File: src/rtl/control_pipe_regs.sv
// Control-side pipeline registers for the five-stage core.
// Carries the decoder control word from Decode through Execute, Memory and
// Writeback with a destination register and valid bit per stage. Branches
// are resolved in Execute. Bubbles replace the instruction entering Execute
// on flush. Retired and squashed instructions are counted.
module control_pipe_regs #(
  parameter int CNT_W = 32
) (
  input  logic             clk,
  input  logic             rst,
  input  logic             ValidD,
  input  logic             RegWriteD,
  input  logic             MemWriteD,
  input  logic             ResultSrcD,
  input  logic             ALUSrcD,
  input  logic             BranchD,
  input  logic [1:0]       ALUOpD,
  input  logic [4:0]       RdD,
  input  logic             FlushE,
  input  logic             ZeroE,
  output logic             RegWriteE,
  output logic             MemWriteE,
  output logic             ResultSrcE,
  output logic             ALUSrcE,
  output logic             BranchE,
  output logic [1:0]       ALUOpE,
  output logic [4:0]       RdE,
  output logic             PCSrcE,
  output logic             RegWriteM,
  output logic             MemWriteM,
  output logic             ResultSrcM,
  output logic [4:0]       RdM,
  output logic             RegWriteW,
  output logic             ResultSrcW,
  output logic [4:0]       RdW,
  output logic             ValidE,
  output logic             ValidM,
  output logic             ValidW,
  output logic [CNT_W-1:0] RetireCnt,
  output logic [CNT_W-1:0] SquashCnt
);

  // Execute keeps the full control word; later stages keep only what they use.
  typedef struct packed {
    logic       valid;
    logic       regWrite;
    logic       memWrite;
    logic       resultSrc;
    logic       aluSrc;
    logic       branch;
    logic [1:0] aluOp;
    logic [4:0] rd;
  } exStageT;

  typedef struct packed {
    logic       valid;
    logic       regWrite;
    logic       memWrite;
    logic       resultSrc;
    logic [4:0] rd;
  } memStageT;

  typedef struct packed {
    logic       valid;
    logic       regWrite;
    logic       resultSrc;
    logic [4:0] rd;
  } wbStageT;

  localparam logic [CNT_W-1:0] CNT_ONE = {{(CNT_W-1){1'b0}}, 1'b1};

  exStageT          exReg;
  exStageT          exNext;
  memStageT         memReg;
  wbStageT          wbReg;
  logic             branchTaken;
  logic             bubbleE;
  logic             squashEvent;
  logic [CNT_W-1:0] retireReg;
  logic [CNT_W-1:0] squashReg;

  // The branch decision must reach the fetch mux in the same cycle, so it is
  // formed straight from the Execute register with no extra delay.
  assign branchTaken = exReg.branch & ZeroE & exReg.valid;

  // A bubble enters Execute on flush, on a taken branch (the younger
  // instruction is wrong-path) or when Decode holds nothing real.
  assign bubbleE     = FlushE | branchTaken | ~ValidD;

  // Only a real Decode instruction that gets discarded counts as squashed;
  // flush and taken branch together still discard just one instruction.
  assign squashEvent = ValidD & (FlushE | branchTaken);

  // Build the next Execute contents: a bubble unless Decode can advance.
  always_comb begin
    exNext = '0;
    if (!bubbleE) begin
      exNext.valid     = 1'b1;
      exNext.regWrite  = RegWriteD;
      exNext.memWrite  = MemWriteD;
      exNext.resultSrc = ResultSrcD;
      exNext.aluSrc    = ALUSrcD;
      exNext.branch    = BranchD;
      exNext.aluOp     = ALUOpD;
      exNext.rd        = RdD;
    end
  end

  // Execute stage register; reset empties it immediately.
  always_ff @(posedge clk or negedge rst) begin
    if (!rst) begin
      exReg <= '0;
    end else begin
      exReg <= exNext;
    end
  end

  // Memory stage register; whatever sits in Execute always moves on,
  // including the branch that redirected fetch.
  always_ff @(posedge clk or negedge rst) begin
    if (!rst) begin
      memReg <= '0;
    end else begin
      memReg.valid     <= exReg.valid;
      memReg.regWrite  <= exReg.regWrite;
      memReg.memWrite  <= exReg.memWrite;
      memReg.resultSrc <= exReg.resultSrc;
      memReg.rd        <= exReg.rd;
    end
  end

  // Writeback stage register, fed unconditionally from Memory.
  always_ff @(posedge clk or negedge rst) begin
    if (!rst) begin
      wbReg <= '0;
    end else begin
      wbReg.valid     <= memReg.valid;
      wbReg.regWrite  <= memReg.regWrite;
      wbReg.resultSrc <= memReg.resultSrc;
      wbReg.rd        <= memReg.rd;
    end
  end

  // Retire counter: an instruction retires on the edge it leaves Writeback.
  always_ff @(posedge clk or negedge rst) begin
    if (!rst) begin
      retireReg <= '0;
    end else if (wbReg.valid) begin
      retireReg <= retireReg + CNT_ONE;
    end
  end

  // Squash counter: one per real Decode instruction replaced by a bubble.
  always_ff @(posedge clk or negedge rst) begin
    if (!rst) begin
      squashReg <= '0;
    end else if (squashEvent) begin
      squashReg <= squashReg + CNT_ONE;
    end
  end

  assign ValidE     = exReg.valid;
  assign RegWriteE  = exReg.regWrite;
  assign MemWriteE  = exReg.memWrite;
  assign ResultSrcE = exReg.resultSrc;
  assign ALUSrcE    = exReg.aluSrc;
  assign BranchE    = exReg.branch;
  assign ALUOpE     = exReg.aluOp;
  assign RdE        = exReg.rd;
  assign PCSrcE     = branchTaken;

  assign ValidM     = memReg.valid;
  assign RegWriteM  = memReg.regWrite;
  assign MemWriteM  = memReg.memWrite;
  assign ResultSrcM = memReg.resultSrc;
  assign RdM        = memReg.rd;

  assign ValidW     = wbReg.valid;
  assign RegWriteW  = wbReg.regWrite;
  assign ResultSrcW = wbReg.resultSrc;
  assign RdW        = wbReg.rd;

  assign RetireCnt  = retireReg;
  assign SquashCnt  = squashReg;

endmodule

File: config.mk
export PLATFORM = asap7
export DESIGN_NAME = control_pipe_regs
export DESIGN_NICKNAME = d
export VERILOG_FILES = /design/src/rtl/control_pipe_regs.sv
export SDC_FILE = /design/constraint.sdc
export NUM_CORES = 1
export LEC_CHECK = 0
export BUFFER_PORTS_ARGS = -buffer_cell BUFx2_ASAP7_75t_R
export CORE_UTILIZATION = 59
export CORNER = WC
export DETAILED_ROUTE_END_ITERATION = 8
export PLACE_DENSITY_LB_ADDON = 0.2
export RECOVER_POWER = 25
export SKIP_CTS_REPAIR_TIMING = 1
export SLEW_MARGIN = 25
export SYNTH_ARGS = -nofsm -noshare
export SYNTH_HDL_FRONTEND = slang
export SYNTH_SLANG_ARGS = --single-unit
export TNS_END_PERCENT = 50
File: constraint.sdc
# times in ps, capacitances in fF
create_clock -name clk -period 840 [get_ports clk]
set_clock_uncertainty 15 [all_clocks]
set_input_delay 42 -clock clk [delete_from_list [all_inputs] [get_ports clk]]
set_output_delay 42 -clock clk [all_outputs]
set_load 2 [all_outputs]
File: asap7_excerpts/config.mk
# Excerpt of asap7/config.mk
# The design's config.mk overrides what is set with ?=.
export DONT_USE_CELLS          = *x1p*_ASAP7* *xp*_ASAP7*
export DONT_USE_CELLS          += SDF* ICG*
export IO_PLACER_H             ?= M4
export IO_PLACER_V             ?= M5
export MIN_ROUTING_LAYER       ?= M2
export MIN_CLK_ROUTING_LAYER   ?= M4
export MAX_ROUTING_LAYER       ?= M7
File: asap7_excerpts/tech.lef
# Excerpt of asap7/lef/asap7_tech_1x_201209.lef
LAYER M2
  TYPE ROUTING ;
  DIRECTION HORIZONTAL ;
  WIDTH 0.018 ;
  PITCH 0.045 0.036 ;
END M2
LAYER M3
  TYPE ROUTING ;
  DIRECTION VERTICAL ;
  PITCH 0.036 ;
  WIDTH 0.018 ;
END M3
LAYER M4
  TYPE ROUTING ;
  DIRECTION HORIZONTAL ;
  PITCH 0.048 ;
  WIDTH 0.024 ;
END M4
LAYER M5
  TYPE ROUTING ;
  DIRECTION VERTICAL ;
  PITCH 0.048 ;
  WIDTH 0.024 ;
END M5
LAYER M6
  TYPE ROUTING ;
  DIRECTION HORIZONTAL ;
  PITCH 0.064 ;
  WIDTH 0.032 ;
END M6
LAYER M7
  TYPE ROUTING ;
  DIRECTION VERTICAL ;
  PITCH 0.064 ;
  WIDTH 0.032 ;
  TYPE ROUTING ;
  DIRECTION VERTICAL ;
END M7
# Excerpt of asap7/lef/asap7sc7p5t_28_R_1x_220121a.lef
SITE asap7sc7p5t
  CLASS CORE ;
  SIZE 0.054 BY 0.270 ;
END asap7sc7p5t
File: asap7_excerpts/setRC.tcl
# Excerpt of asap7/setRC.tcl
# kohm/um and fF/um, for estimates until the routed wires are extracted.
set_layer_rc -layer M2 -resistance 4.62311E-02 -capacitance 1.84542E-01
set_layer_rc -layer M3 -resistance 3.63251E-02 -capacitance 1.53955E-01
set_layer_rc -layer M4 -resistance 2.03083E-02 -capacitance 1.89434E-01
set_layer_rc -layer M5 -resistance 1.93005E-02 -capacitance 1.71593E-01
set_layer_rc -layer M6 -resistance 1.18619E-02 -capacitance 1.76146E-01
set_layer_rc -layer M7 -resistance 1.25311E-02 -capacitance 1.47030E-01
set_wire_rc -signal -resistance 3.23151E-02 -capacitance 1.73323E-01
set_wire_rc -clock -resistance 5.13971E-02 -capacitance 1.44549E-01
File: asap7_excerpts/cells.lib
/* Excerpt of the cell library that the flow read, with its values unchanged. Cells: for some kinds
   of gate, the type with the most instances after synthesis (run 1). Some cells of the worst setup
   path after layout (run 1) are included. Some of that path's arcs have their delay table, in full.
   Of an arc's conditions, only those that set its delay on the path are kept. Units and nominal
   conditions, the same in each file, are given once. Other cells, attributes and tables are
   omitted. */
/* asap7/lib/NLDM/asap7sc7p5t_INVBUF_RVT_SS_nldm_220122.lib.gz */
library (asap7sc7p5t_INVBUF_RVT_SS_nldm_211120) {
  delay_model : table_lookup;
  capacitive_load_unit (1,ff);
  leakage_power_unit : "1pW";
  time_unit : "1ps";
  voltage_unit : "1V";
  input_threshold_pct_fall : 50;
  input_threshold_pct_rise : 50;
  nom_temperature : 100;
  nom_voltage : 0.63;
  output_threshold_pct_fall : 50;
  output_threshold_pct_rise : 50;
  slew_lower_threshold_pct_fall : 10;
  slew_lower_threshold_pct_rise : 10;
  slew_upper_threshold_pct_fall : 90;
  slew_upper_threshold_pct_rise : 90;
  operating_conditions (PVT_0P63V_100C) {
    process : 1;
    temperature : 100;
    voltage : 0.63;
  }
  cell (INVx1_ASAP7_75t_R) {
    area : 0.04374;
    leakage_power () {
      value : 707.158;
    }
    pin (Y) {
      direction : output;
      function : "!A";
      max_capacitance : 46.08;
    }
    pin (A) {
      direction : input;
      capacitance : 0.578766;
    }
  }
}
/* asap7/lib/NLDM/asap7sc7p5t_SEQ_RVT_SS_nldm_220123.lib */
library (asap7sc7p5t_SEQ_RVT_SS_nldm_220123) {
  lu_table_template (delay_template_7x7) {
    variable_1 : input_net_transition;
    variable_2 : total_output_net_capacitance;
  }
  cell (DFFASRHQNx1_ASAP7_75t_R) {
    area : 0.37908;
    leakage_power () {
      value : 4004.39;
    }
    pin (QN) {
      direction : output;
      function : "IQN";
      max_capacitance : 46.08;
      timing () {
        related_pin : "CLK";
        timing_sense : non_unate;
        timing_type : rising_edge;
        cell_fall (delay_template_7x7) {
          index_1 ("5, 10, 20, 40, 80, 160, 320");
          index_2 ("0.72, 1.44, 2.88, 5.76, 11.52, 23.04, 46.08");
          values ( \
            "80.3453, 89.6984, 103.894, 124.444, 157.11, 215.258, 327.35", \
            "82.1774, 91.5516, 105.75, 126.286, 158.988, 217.08, 329.112", \
            "85.879, 95.2297, 109.433, 129.978, 162.66, 220.817, 332.963", \
            "92.7843, 102.134, 116.347, 136.878, 169.595, 227.733, 339.94", \
            "103.8, 113.186, 127.4, 147.952, 180.674, 238.76, 350.848", \
            "119.48, 128.851, 143.06, 163.615, 196.357, 254.443, 366.515", \
            "141.763, 151.05, 165.217, 185.76, 218.484, 276.574, 388.898" \
          );
        }
      }
    }
    pin (CLK) {
      direction : input;
      capacitance : 0.433982;
    }
    pin (D) {
      direction : input;
      capacitance : 0.527811;
    }
    pin (RESETN) {
      direction : input;
      capacitance : 0.704025;
    }
    pin (SETN) {
      direction : input;
      capacitance : 1.02641;
    }
    ff (IQN,IQNN) {
      clear : "!SETN";
      clocked_on : "CLK";
      next_state : "!D";
      preset : "!RESETN";
    }
  }
}
/* asap7/lib/NLDM/asap7sc7p5t_SIMPLE_RVT_SS_nldm_211120.lib.gz */
library (asap7sc7p5t_SIMPLE_RVT_SS_nldm_211120) {
  lu_table_template (delay_template_7x7_x1) {
    variable_1 : input_net_transition;
    variable_2 : total_output_net_capacitance;
  }
  cell (AND2x2_ASAP7_75t_R) {
    area : 0.08748;
    leakage_power () {
      value : 2258.46;
    }
    pin (Y) {
      direction : output;
      function : "(A * B)";
      max_capacitance : 92.16;
    }
    pin (A) {
      direction : input;
      capacitance : 0.447496;
    }
    pin (B) {
      direction : input;
      capacitance : 0.490388;
    }
  }
  cell (OR3x1_ASAP7_75t_R) {
    area : 0.08748;
    leakage_power () {
      value : 1201.74;
    }
    pin (Y) {
      direction : output;
      function : "(A) + (B) + (C)";
      max_capacitance : 46.08;
    }
    pin (A) {
      direction : input;
      capacitance : 0.549179;
    }
    pin (B) {
      direction : input;
      capacitance : 0.510903;
    }
    pin (C) {
      direction : input;
      capacitance : 0.511424;
    }
  }
  cell (OR4x2_ASAP7_75t_R) {
    area : 0.11664;
    pin (Y) {
      direction : output;
      function : "(A) + (B) + (C) + (D)";
      max_capacitance : 92.16;
      timing () {
        related_pin : "C";
        timing_sense : positive_unate;
        timing_type : combinational;
        cell_fall (delay_template_7x7_x1) {
          index_1 ("5, 10, 20, 40, 80, 160, 320");
          index_2 ("1.44, 2.88, 5.76, 11.52, 23.04, 46.08, 92.16");
          values ( \
            "69.5025, 76.8381, 88.2676, 106.564, 137.663, 194.992, 307.082", \
            "70.5827, 77.8912, 89.338, 107.65, 138.766, 196.107, 308.169", \
            "72.4896, 79.7931, 91.2368, 109.485, 140.666, 197.988, 310.077", \
            "75.8682, 83.1875, 94.6419, 112.905, 144.061, 201.405, 313.469", \
            "82.721, 90.0424, 101.42, 119.74, 150.891, 208.241, 320.315", \
            "93.3245, 100.982, 112.863, 131.636, 163.093, 220.429, 332.443", \
            "110.249, 118.31, 130.749, 150.206, 182.476, 241.054, 352.937" \
          );
        }
      }
    }
    pin (A) {
      direction : input;
      capacitance : 0.552405;
    }
    pin (B) {
      direction : input;
      capacitance : 0.507768;
    }
    pin (C) {
      direction : input;
      capacitance : 0.505396;
    }
    pin (D) {
      direction : input;
      capacitance : 0.523285;
    }
  }
  cell (XNOR2x2_ASAP7_75t_R) {
    area : 0.16038;
    leakage_power () {
      value : 3279.96;
    }
    pin (Y) {
      direction : output;
      function : "(A * B) + (!A * !B)";
      max_capacitance : 92.16;
      timing () {
        related_pin : "B";
        timing_sense : negative_unate;
        timing_type : combinational;
        when : "!A";
        cell_rise (delay_template_7x7_x1) {
          index_1 ("5, 10, 20, 40, 80, 160, 320");
          index_2 ("1.44, 2.88, 5.76, 11.52, 23.04, 46.08, 92.16");
          values ( \
            "42.586, 47.8199, 57.4526, 76.1083, 113.078, 186.883, 334.347", \
            "43.8185, 49.056, 58.6787, 77.3377, 114.311, 188.113, 335.565", \
            "46.7809, 52.0103, 61.6559, 80.3066, 117.281, 191.08, 338.547", \
            "52.4053, 57.6436, 67.4198, 85.9809, 122.959, 196.761, 344.239", \
            "60.2124, 65.4359, 75.0696, 93.732, 130.708, 204.499, 351.982", \
            "70.7101, 75.972, 85.6014, 104.289, 141.233, 215.052, 362.546", \
            "83.8617, 89.1498, 98.8614, 117.585, 154.546, 228.452, 375.944" \
          );
        }
      }
    }
    pin (A) {
      direction : input;
      capacitance : 0.902191;
    }
    pin (B) {
      direction : input;
      capacitance : 0.858791;
    }
  }
}
### The excerpt's cells in the synthesized netlist (run 1)

Cells by type:

| library cell | count | area of all instances (µm²) |
|---|---|---|
| INVx1 | 96 | 4.199 |
| DFFASRHQNx1 | 94 | 35.634 |
| XNOR2x2 | 49 | 7.859 |
| OR3x1 | 27 | 2.362 |
| AND2x2 | 23 | 2.012 |
| OR4x2 | 4 | 0.467 |
| types not in the excerpt (15) | 82 | 8.384 |
| total | 375 | 60.915 |

### Worst setup path after layout (run 1), arc by arc

Extracted parasitics: loads include the wires, and delays are computed at the effective capacitance, not at the whole load.

| launch | value |
|---|---|
| path type | register to register |
| launch clock arrival | 101.6 ps |

Arc by arc:

| library cell | arc | transitions | wire delay to the input (ps) | slew at the input (ps) | fanout | load (fF) | arc delay (ps) |
|---|---|---|---|---|---|---|---|
| DFFASRHQNx1 | CLK to QN | rise to fall | 0.0 | 67.3 | 4 | 2.80 | 123.0 |
| OR5x1 | B to Y | fall to fall | 0.2 | 59.5 | 7 | 5.12 | 105.8 |
| OR3x1 | B to Y | fall to fall | 0.3 | 73.8 | 8 | 6.18 | 88.6 |
| OR4x2 | C to Y | fall to fall | 1.0 | 75.5 | 4 | 2.77 | 88.6 |
| OR3x1 | B to Y | fall to fall | 0.1 | 35.5 | 1 | 0.93 | 50.6 |
| XNOR2x2 | B to Y | fall to rise | 0.1 | 22.4 | 1 | 0.65 | 44.6 |

| at the end point | value |
|---|---|
| arrival time | 604.6 ps |
| data required time | 899.2 ps |
| path slack | 294.7 ps |

==> results.json, run 1 <==
{
  "status": "complete, no violations",
  "register_area_um2": 35.6,
  "max_cap_violations": 0,
  "rr_startpoint": "RetireCnt[0]",
  "grt_usage": 0.0906,
  "avgSynthCellArea_um2": 0.162,
  "pin_count": 112,
  "viasPerCell": 5.99,
  "synthTopCellsByArea": "DFFASRHQNx1 (58%), XNOR2x2 (13%), INVx1 (6.9%), OR4x1 (4.0%), OR3x1 (3.9%)",
  "die_area_um2": 148,
  "fp.dieW_um": 12.2,
  "ys_warn_count": 1,
  "worst_slew_pin_slew_ps": 207,
  "placed_cells": 650,
  "netlist_area_um2": 60.9,
  "cp-end-kind": "flop",
  "drive_above_1_share": 0.420,
  "cts_max_path_buffers": 2,
  "overflow": 0,
  "cp-start-kind": "flop",
  "clock_latency_ps": 104,
  "yosysMostFrequentCell": "INVx1",
  "nFillCells": 457,
  "clock_sinks": 94,
  "crit_chain": "OR5x1 > OR3x1 > OR4x2 > OR3x1 > XNOR2x2",
  "whs_ps": 8.12,
  "cts_root_buffer": "BUFx2",
  "multi_input_area_um2": 20.4,
  "drv_slew": 0,
  "path_max_fanout": 8,
  "port_buffers": 111,
  "post-route-period-util": 0.649,
  "cpMostUsedCell": "OR3x1",
  "yosys.area.top_type": "DFFASRHQNx1",
  "synth_top_area_frac": 0.585,
  "fin_tns_setup_ps": 0,
  "coreArea_um2": 101,
  "syn_inst": 375,
  "route.top_layer_used": "M5",
  "rr_worst_depth": 5,
  "arrival_ps": 605,
  "diodes": 0,
  "syn2layout_area_growth_pct": 31.3,
  "wl_m3_um": 587,
  "cts_inserted_buffers": 9,
  "drt-wirelength-per-cell_um": 1.63,
  "synth.yosys.seq_area_share": 0.585,
  "slowest_delay_ps": 123,
  "drc": 0,
  "fin_nets": 650,
  "wl_m2_um": 379,
  "crit_required_ps": 899,
  "m4_length_um": 133,
  "dp_hpwl_um": 837,
  "dr.pass1.iters": 2,
  "start_util": 0.604,
  "min_path_type": "in -> async",
  "critPathKind": "reg -> reg",
  "reg2reg_slack_ps": 295,
  "rsz0062_at_grt": "false",
  "ir_drop_mv": 1.29,
  "clk_pin_slew_ps": 67,
  "fin_crit_ps": 545,
  "fin_cells": 712,
  "num_vias": 4266,
  "ys.flop_type": "DFFASRHQNx1",
  "rows": 37,
  "cts_tree": "done",
  "yosysUniqueCellTypes": 21,
  "hold_viol_final": 0,
  "critPathSlowestCell": "DFFASRHQNx1",
  "drtIter0Drc": 84,
  "die_h_um": 12.2,
  "cts_max_level": 3,
  "grt_max_degree": 66,
  "synth-seq-cells": 94,
  "clock.fmax_mhz": 1830,
  "wl_mm": 1.16,
  "grt_pass1_vias": 3802,
  "r2r-end": "RetireCnt[25]",
  "route.antenna.remaining_nets": 0,
  "async_flop_share": 1.00,
  "grt_pass1_wl_mm": 1.75,
  "synth_common_cells": "INVx1 (96), DFFASRHQNx1 (94), XNOR2x2 (49)",
  "pwr_density_cell_nw_per_um2": 2470,
  "p_leak_uw": 0.806,
  "setup_viol": 0,
  "gp_congestion": 0.516,
  "slew_headroom": 0.354
}
per-layer routing:
layer,vias up,track usage
M1,1573,-
M2,2310,0.192
M3,308,0.182
M4,75,0.0384
M5,0,0.0367
M6,0,0
M7,-,0
cell usage in the layout, fill, tap and decap left out:
| master | n |
|---|---|
| DFFASRHQNx1 | 94 |
| OR4x1 | 24 |
| CKINVDCx5p33 | 1 |
| AND2x2 | 23 |
| AOI21x1 | 3 |
| BUFx4f | 1 |
| XOR2x2 | 1 |
| XNOR2x1 | 1 |
| AO21x1 | 2 |
| BUFx2 | 168 |
| AOI22x1 | 1 |
| OR5x1 | 10 |
| OR2x4 | 2 |
| XNOR2x2 | 49 |
| OR3x1 | 27 |
| OR2x2 | 10 |
| OR4x2 | 4 |
| BUFx10 | 1 |
| OA21x2 | 2 |
| INVx4 | 1 |
| NOR2x1 | 12 |
| INVx1 | 96 |
| BUFx4 | 1 |
| BUFx6f | 2 |
| INVx3 | 2 |
| TIEHIx1 | 94 |
| OAI21x1 | 6 |
final cells by class:
class	instances	share of cell area
Clock buffer	12	0.0126
Multi-Input combinational cell	177	0.255
Sequential cell	94	0.445
Inverter	96	0.0525
Timing Repair Buffer	161	0.149
Clock inverter	4	0.00693
Tap cell	74	0.0270
Tie cell	94	0.0514
through the flow:
stage | util | cell area (um2) | total power [uW] | setup slack (ps)
after floorplan | - | 65.0 | 128 | 332
after global placement | 0.740 | 74.7 | 145 | 318
after detailed placement | 0.744 | 75.1 | 146 | 312
after CTS | 0.760 | 76.6 | 195 | 298
after global routing | 0.793 | 80.0 | 205 | 284
final | 0.793 | 80.0 | 198 | 295
worst max path at each step:
stage	from	to	slack [ps]	cells after the start
6_report	RetireCnt[0]	RetireCnt[25]	295	5
5_1_grt	RetireCnt[0]	RetireCnt[25]	284	5
4_1_cts	RetireCnt[0]	RetireCnt[25]	298	5
3_5_place_dp	RetireCnt[0]	RetireCnt[25]	312	5
3_3_place_gp	RetireCnt[0]	RetireCnt[25]	318	5
2_1_floorplan	RetireCnt[0]	RetireCnt[25]	332	7
state kept, by name, indices dropped and copies added, names as in the netlist, 2 cells and up:
register and cells:
RdW 5, RetireCnt 32, RdM 5, RdE 5
SquashCnt 32, ALUOpE 2
power by group:
| group | switching (uW) | leakage, uW | internal [uW] | total [uW] |
|---|---|---|---|---|
| Combinational | 26.0 | 0.591 | 26.1 | 52.7 |
| Clock | 34.5 | 0.0200 | 16.4 | 50.9 |
| Sequential | 9.41 | 0.195 | 84.4 | 94.0 |
| Total | 69.9 | 0.806 | 127 | 198 |
critical path: cells and delay by family (launching register included):
kind | cells | cell delay (ps)
DFF | 1 | 123
xor gates and xnor gates | 1 | 45
and+or+nand+nor | 4 | 334
logic make-up (layout without fill, tap and decap cells):
group,Yosys count,count (layout),share of synthesized area
xor+xnor,51,51,0.135
simple gates,112,112,0.174
compound gates,14,14,0.0258
buf+inv,103,273,0.0797
flops,94,94,0.585
other cells,1,94,0.000718
Power figures use the tool's default switching activity.
==> run 2, diff against run 1 <==
- ABC_AREA: default -> 1
- CORE_UTILIZATION: 59 -> 51
- clock period: 840 -> 480 ps (I/O delays scaled with it)
==> run 2 against run 1 <==
Net effect:
- the run now ends with slew limit unresolved
- die area is 35% higher
- clock-buffer cell count down 2
- combinational power rose to 3.0 times the previous value
- total power rose by 120%
- non-clock buffer count fell by 1
- fmax up 24%
- global-route usage decreased by 0.084 points
- critical path type unchanged
- highest routed layer unchanged
==> results.json, run 2 <==
{
  "clock_latency_ps": 99,
  "cp_top_family": "simple AND/OR/NAND/NOR gates",
  "cp-end-kind": "flop",
  "whs_ps": 8.36,
  "cts_root_buffer": "BUFx4",
  "hold_viol_final": 0,
  "gp_congestion": 0.551,
  "cts_max_path_buffers": 2,
  "m4_length_um": 100,
  "grt_pass1_vias": 4757,
  "syn_inst": 528,
  "cts_inserted_buffers": 9,
  "cts_tree": "done",
  "drv_slew": 55,
  "fin_tns_setup_ps": 0,
  "die_h_um": 14.2,
  "num_vias": 5097,
  "design_area_um2": 95.5,
  "final_common_cell": "BUFx2",
  "clock.fmax_mhz": 2280,
  "min_from": "ZeroE",
  "yosysMostFrequentCell": "INVx1",
  "slowest_delay_ps": 117,
  "synth-seq-cells": 94,
  "p_sw_frac": 0.411,
  "grt_usage": 0.0898,
  "diodes": 0,
  "clk_pin_slew_ps": 45,
  "cts_max_level": 3,
  "grt_max_degree": 57,
  "async_flop_share": 1.00,
  "start_util": 0.524,
  "nFillCells": 792,
  "p_leak_uw": 0.917,
  "cp-start-kind": "flop",
  "path_buf_inv": 0,
  "wl_m3_um": 780,
  "viasPerCell": 5.78,
  "pin_count": 112,
  "syn2layout_area_growth_pct": 26.8,
  "placed_cells": 822,
  "multi_input_area_um2": 33.9,
  "rr_worst_depth": 6,
  "register_area_um2": 35.6,
  "r2r-end": "SquashCnt[16]",
  "status": "finished with violations",
  "drtIter0Drc": 69,
  "dpl-instance-area_um2": 90.2,
  "coreArea_um2": 144,
  "reg2reg_slack_ps": 41,
  "grt_use_m4": 0.0232,
  "fin_nets": 806,
  "switchingPower_uw": 183,
  "wl_m2_um": 494,
  "synthTopCellsByArea": "DFFASRHQNx1 (47%), NOR2x1 (11%), XOR2x2 (7.9%), NAND2x1 (7.5%), INVx1 (6.7%)",
  "ys.flop_type": "DFFASRHQNx1",
  "rr_startpoint": "SquashCnt[1]",
  "final_cell_mix": "BUFx2 (158), INVx1 (116), DFFASRHQNx1 (94), TIEHIx1 (94), NOR2x1 (93)",
  "fin_crit_ps": 439,
  "dp_hpwl_mm": 1.13,
  "p_seq_frac": 0.406,
  "top_usage_layer": "M3",
  "p_int_uw": 260,
  "yosys.area.top_type": "DFFASRHQNx1",
  "grt_pass1_wl_mm": 2.25,
  "power.clock.fraction": 0.242,
  "arrival_ps": 496,
  "rsz0062_at_grt": "false",
  "drc": 0,
  "overflow": 0,
  "die_area_um2": 200,
  "use_m2": 0.181,
  "ir_drop_mv": 2.51,
  "avgSynthCellArea_um2": 0.143,
  "clock_sinks": 94,
  "port_buffers": 111,
  "ys_warn_count": 1,
  "cpMostUsedCell": "NOR2x2",
  "wl_mm": 1.44,
  "holdPathStages": 5,
  "synth_top_area_frac": 0.473,
  "dr.pass1.iters": 4,
  "route.antenna.remaining_nets": 0,
  "post-route-period-util": 0.915,
  "crit_required_ps": 537,
  "violations": "slew limit",
  "min_path_type": "in -> reg",
  "setup_viol": 0,
  "drt-wirelength-per-cell_um": 1.64,
  "critPathKind": "reg -> reg",
  "crit_chain": "NOR2x2 > NAND2x2 > NOR2x1 > NAND2x1 > NOR2x2 > XOR2x2",
  "synth_common_cells": "INVx1 (116), DFFASRHQNx1 (94), NOR2x1 (93)",
  "fin_cells": 882,
  "fp.dieW_um": 14.2,
  "holdPathEnd": "SquashCnt[1]",
  "rows": 44,
  "worst_slew_pin_slew_ps": 366,
  "yosysUniqueCellTypes": 27,
  "comb_power_share": 0.353,
  "pwr_density_cell_nw_per_um2": 4640,
  "drive_above_1_share": 0.326,
  "m3_usage": 0.196,
  "synth.yosys.seq_area_share": 0.473,
  "netlist_area_um2": 75.3,
  "path_max_fanout": 6,
  "max_cap_violations": 0,
  "critPathSlowestCell": "DFFASRHQNx1",
  "slew_headroom": -0.144
}
-- run 2: kinds of logic after synthesis --
kind of cell | Yosys count | share of synthesized area
flip-flops | 94 | 0.473
AND/OR/NAND/NOR | 246 | 0.327
buffers and inverters | 123 | 0.0772
XOR/XNOR | 40 | 0.0857
other | 1 | 0.000580
AO/OA/AOI/OAI | 24 | 0.0364
-- run 2: worst reg2reg max path, stage delays in order (launching register included) --
cell,delay [ps]
DFFASRHQNx1,117
NOR2x2,43
NAND2x2,46
NOR2x1,59
NAND2x1,48
NOR2x2,31
XOR2x2,53
-- run 2: final cells by class --
type / count / area share
Multi-Input combinational cell: 310 / 0.354
Timing Repair Buffer: 160 / 0.123
Tap cell: 88 / 0.0269
Inverter: 120 / 0.0571
Sequential cell: 94 / 0.373
Clock inverter: 6 / 0.0111
Tie cell: 94 / 0.0430
Clock buffer: 10 / 0.0114
-- run 2: how the worst max path moves through the flow --
stage | start | endpoint | slack, ps | depth (start not counted)
2_1_floorplan | BranchE | SquashCnt[3] | 62 | 7
3_3_place_gp | SquashCnt[1] | SquashCnt[16] | 59 | 6
3_5_place_dp | SquashCnt[1] | SquashCnt[16] | 52 | 6
4_1_cts | SquashCnt[1] | SquashCnt[16] | 42 | 6
5_1_grt | SquashCnt[1] | SquashCnt[16] | 24 | 6
6_report | SquashCnt[1] | SquashCnt[16] | 41 | 6
-- run 2: per-layer routing --
| metal | share of wire | up-vias |
|---|---|---|
| M7 | 0 | - |
| M6 | 0 | 0 |
| M5 | 0.047 | 0 |
| M4 | 0.069 | 86 |
| M3 | 0.54 | 256 |
| M2 | 0.34 | 2792 |
| M1 | - | 1963 |
-- run 2: power groups by stage --
stage | combinational [uW] | clock (uW) | sequential, uW
final | 156 | 107 | 180
after global routing | 166 | 115 | 182
after CTS | 153 | 109 | 180
after detailed placement | 153 | 0 | 184
after global placement | 152 | 0 | 183
after floorplan | 114 | 0 | 182
-- run 2: stage by stage --
| step | utilization | total power [uW] | setup WS, ps |
|---|---|---|---|
| after floorplan | - | 296 | 62.3 |
| after CTS | 0.643 | 443 | 42.5 |
| after global routing | 0.665 | 463 | 24.5 |
| after detailed placement | 0.628 | 337 | 51.7 |
| after global placement | 0.628 | 336 | 59.3 |
| final | 0.665 | 444 | 40.9 |
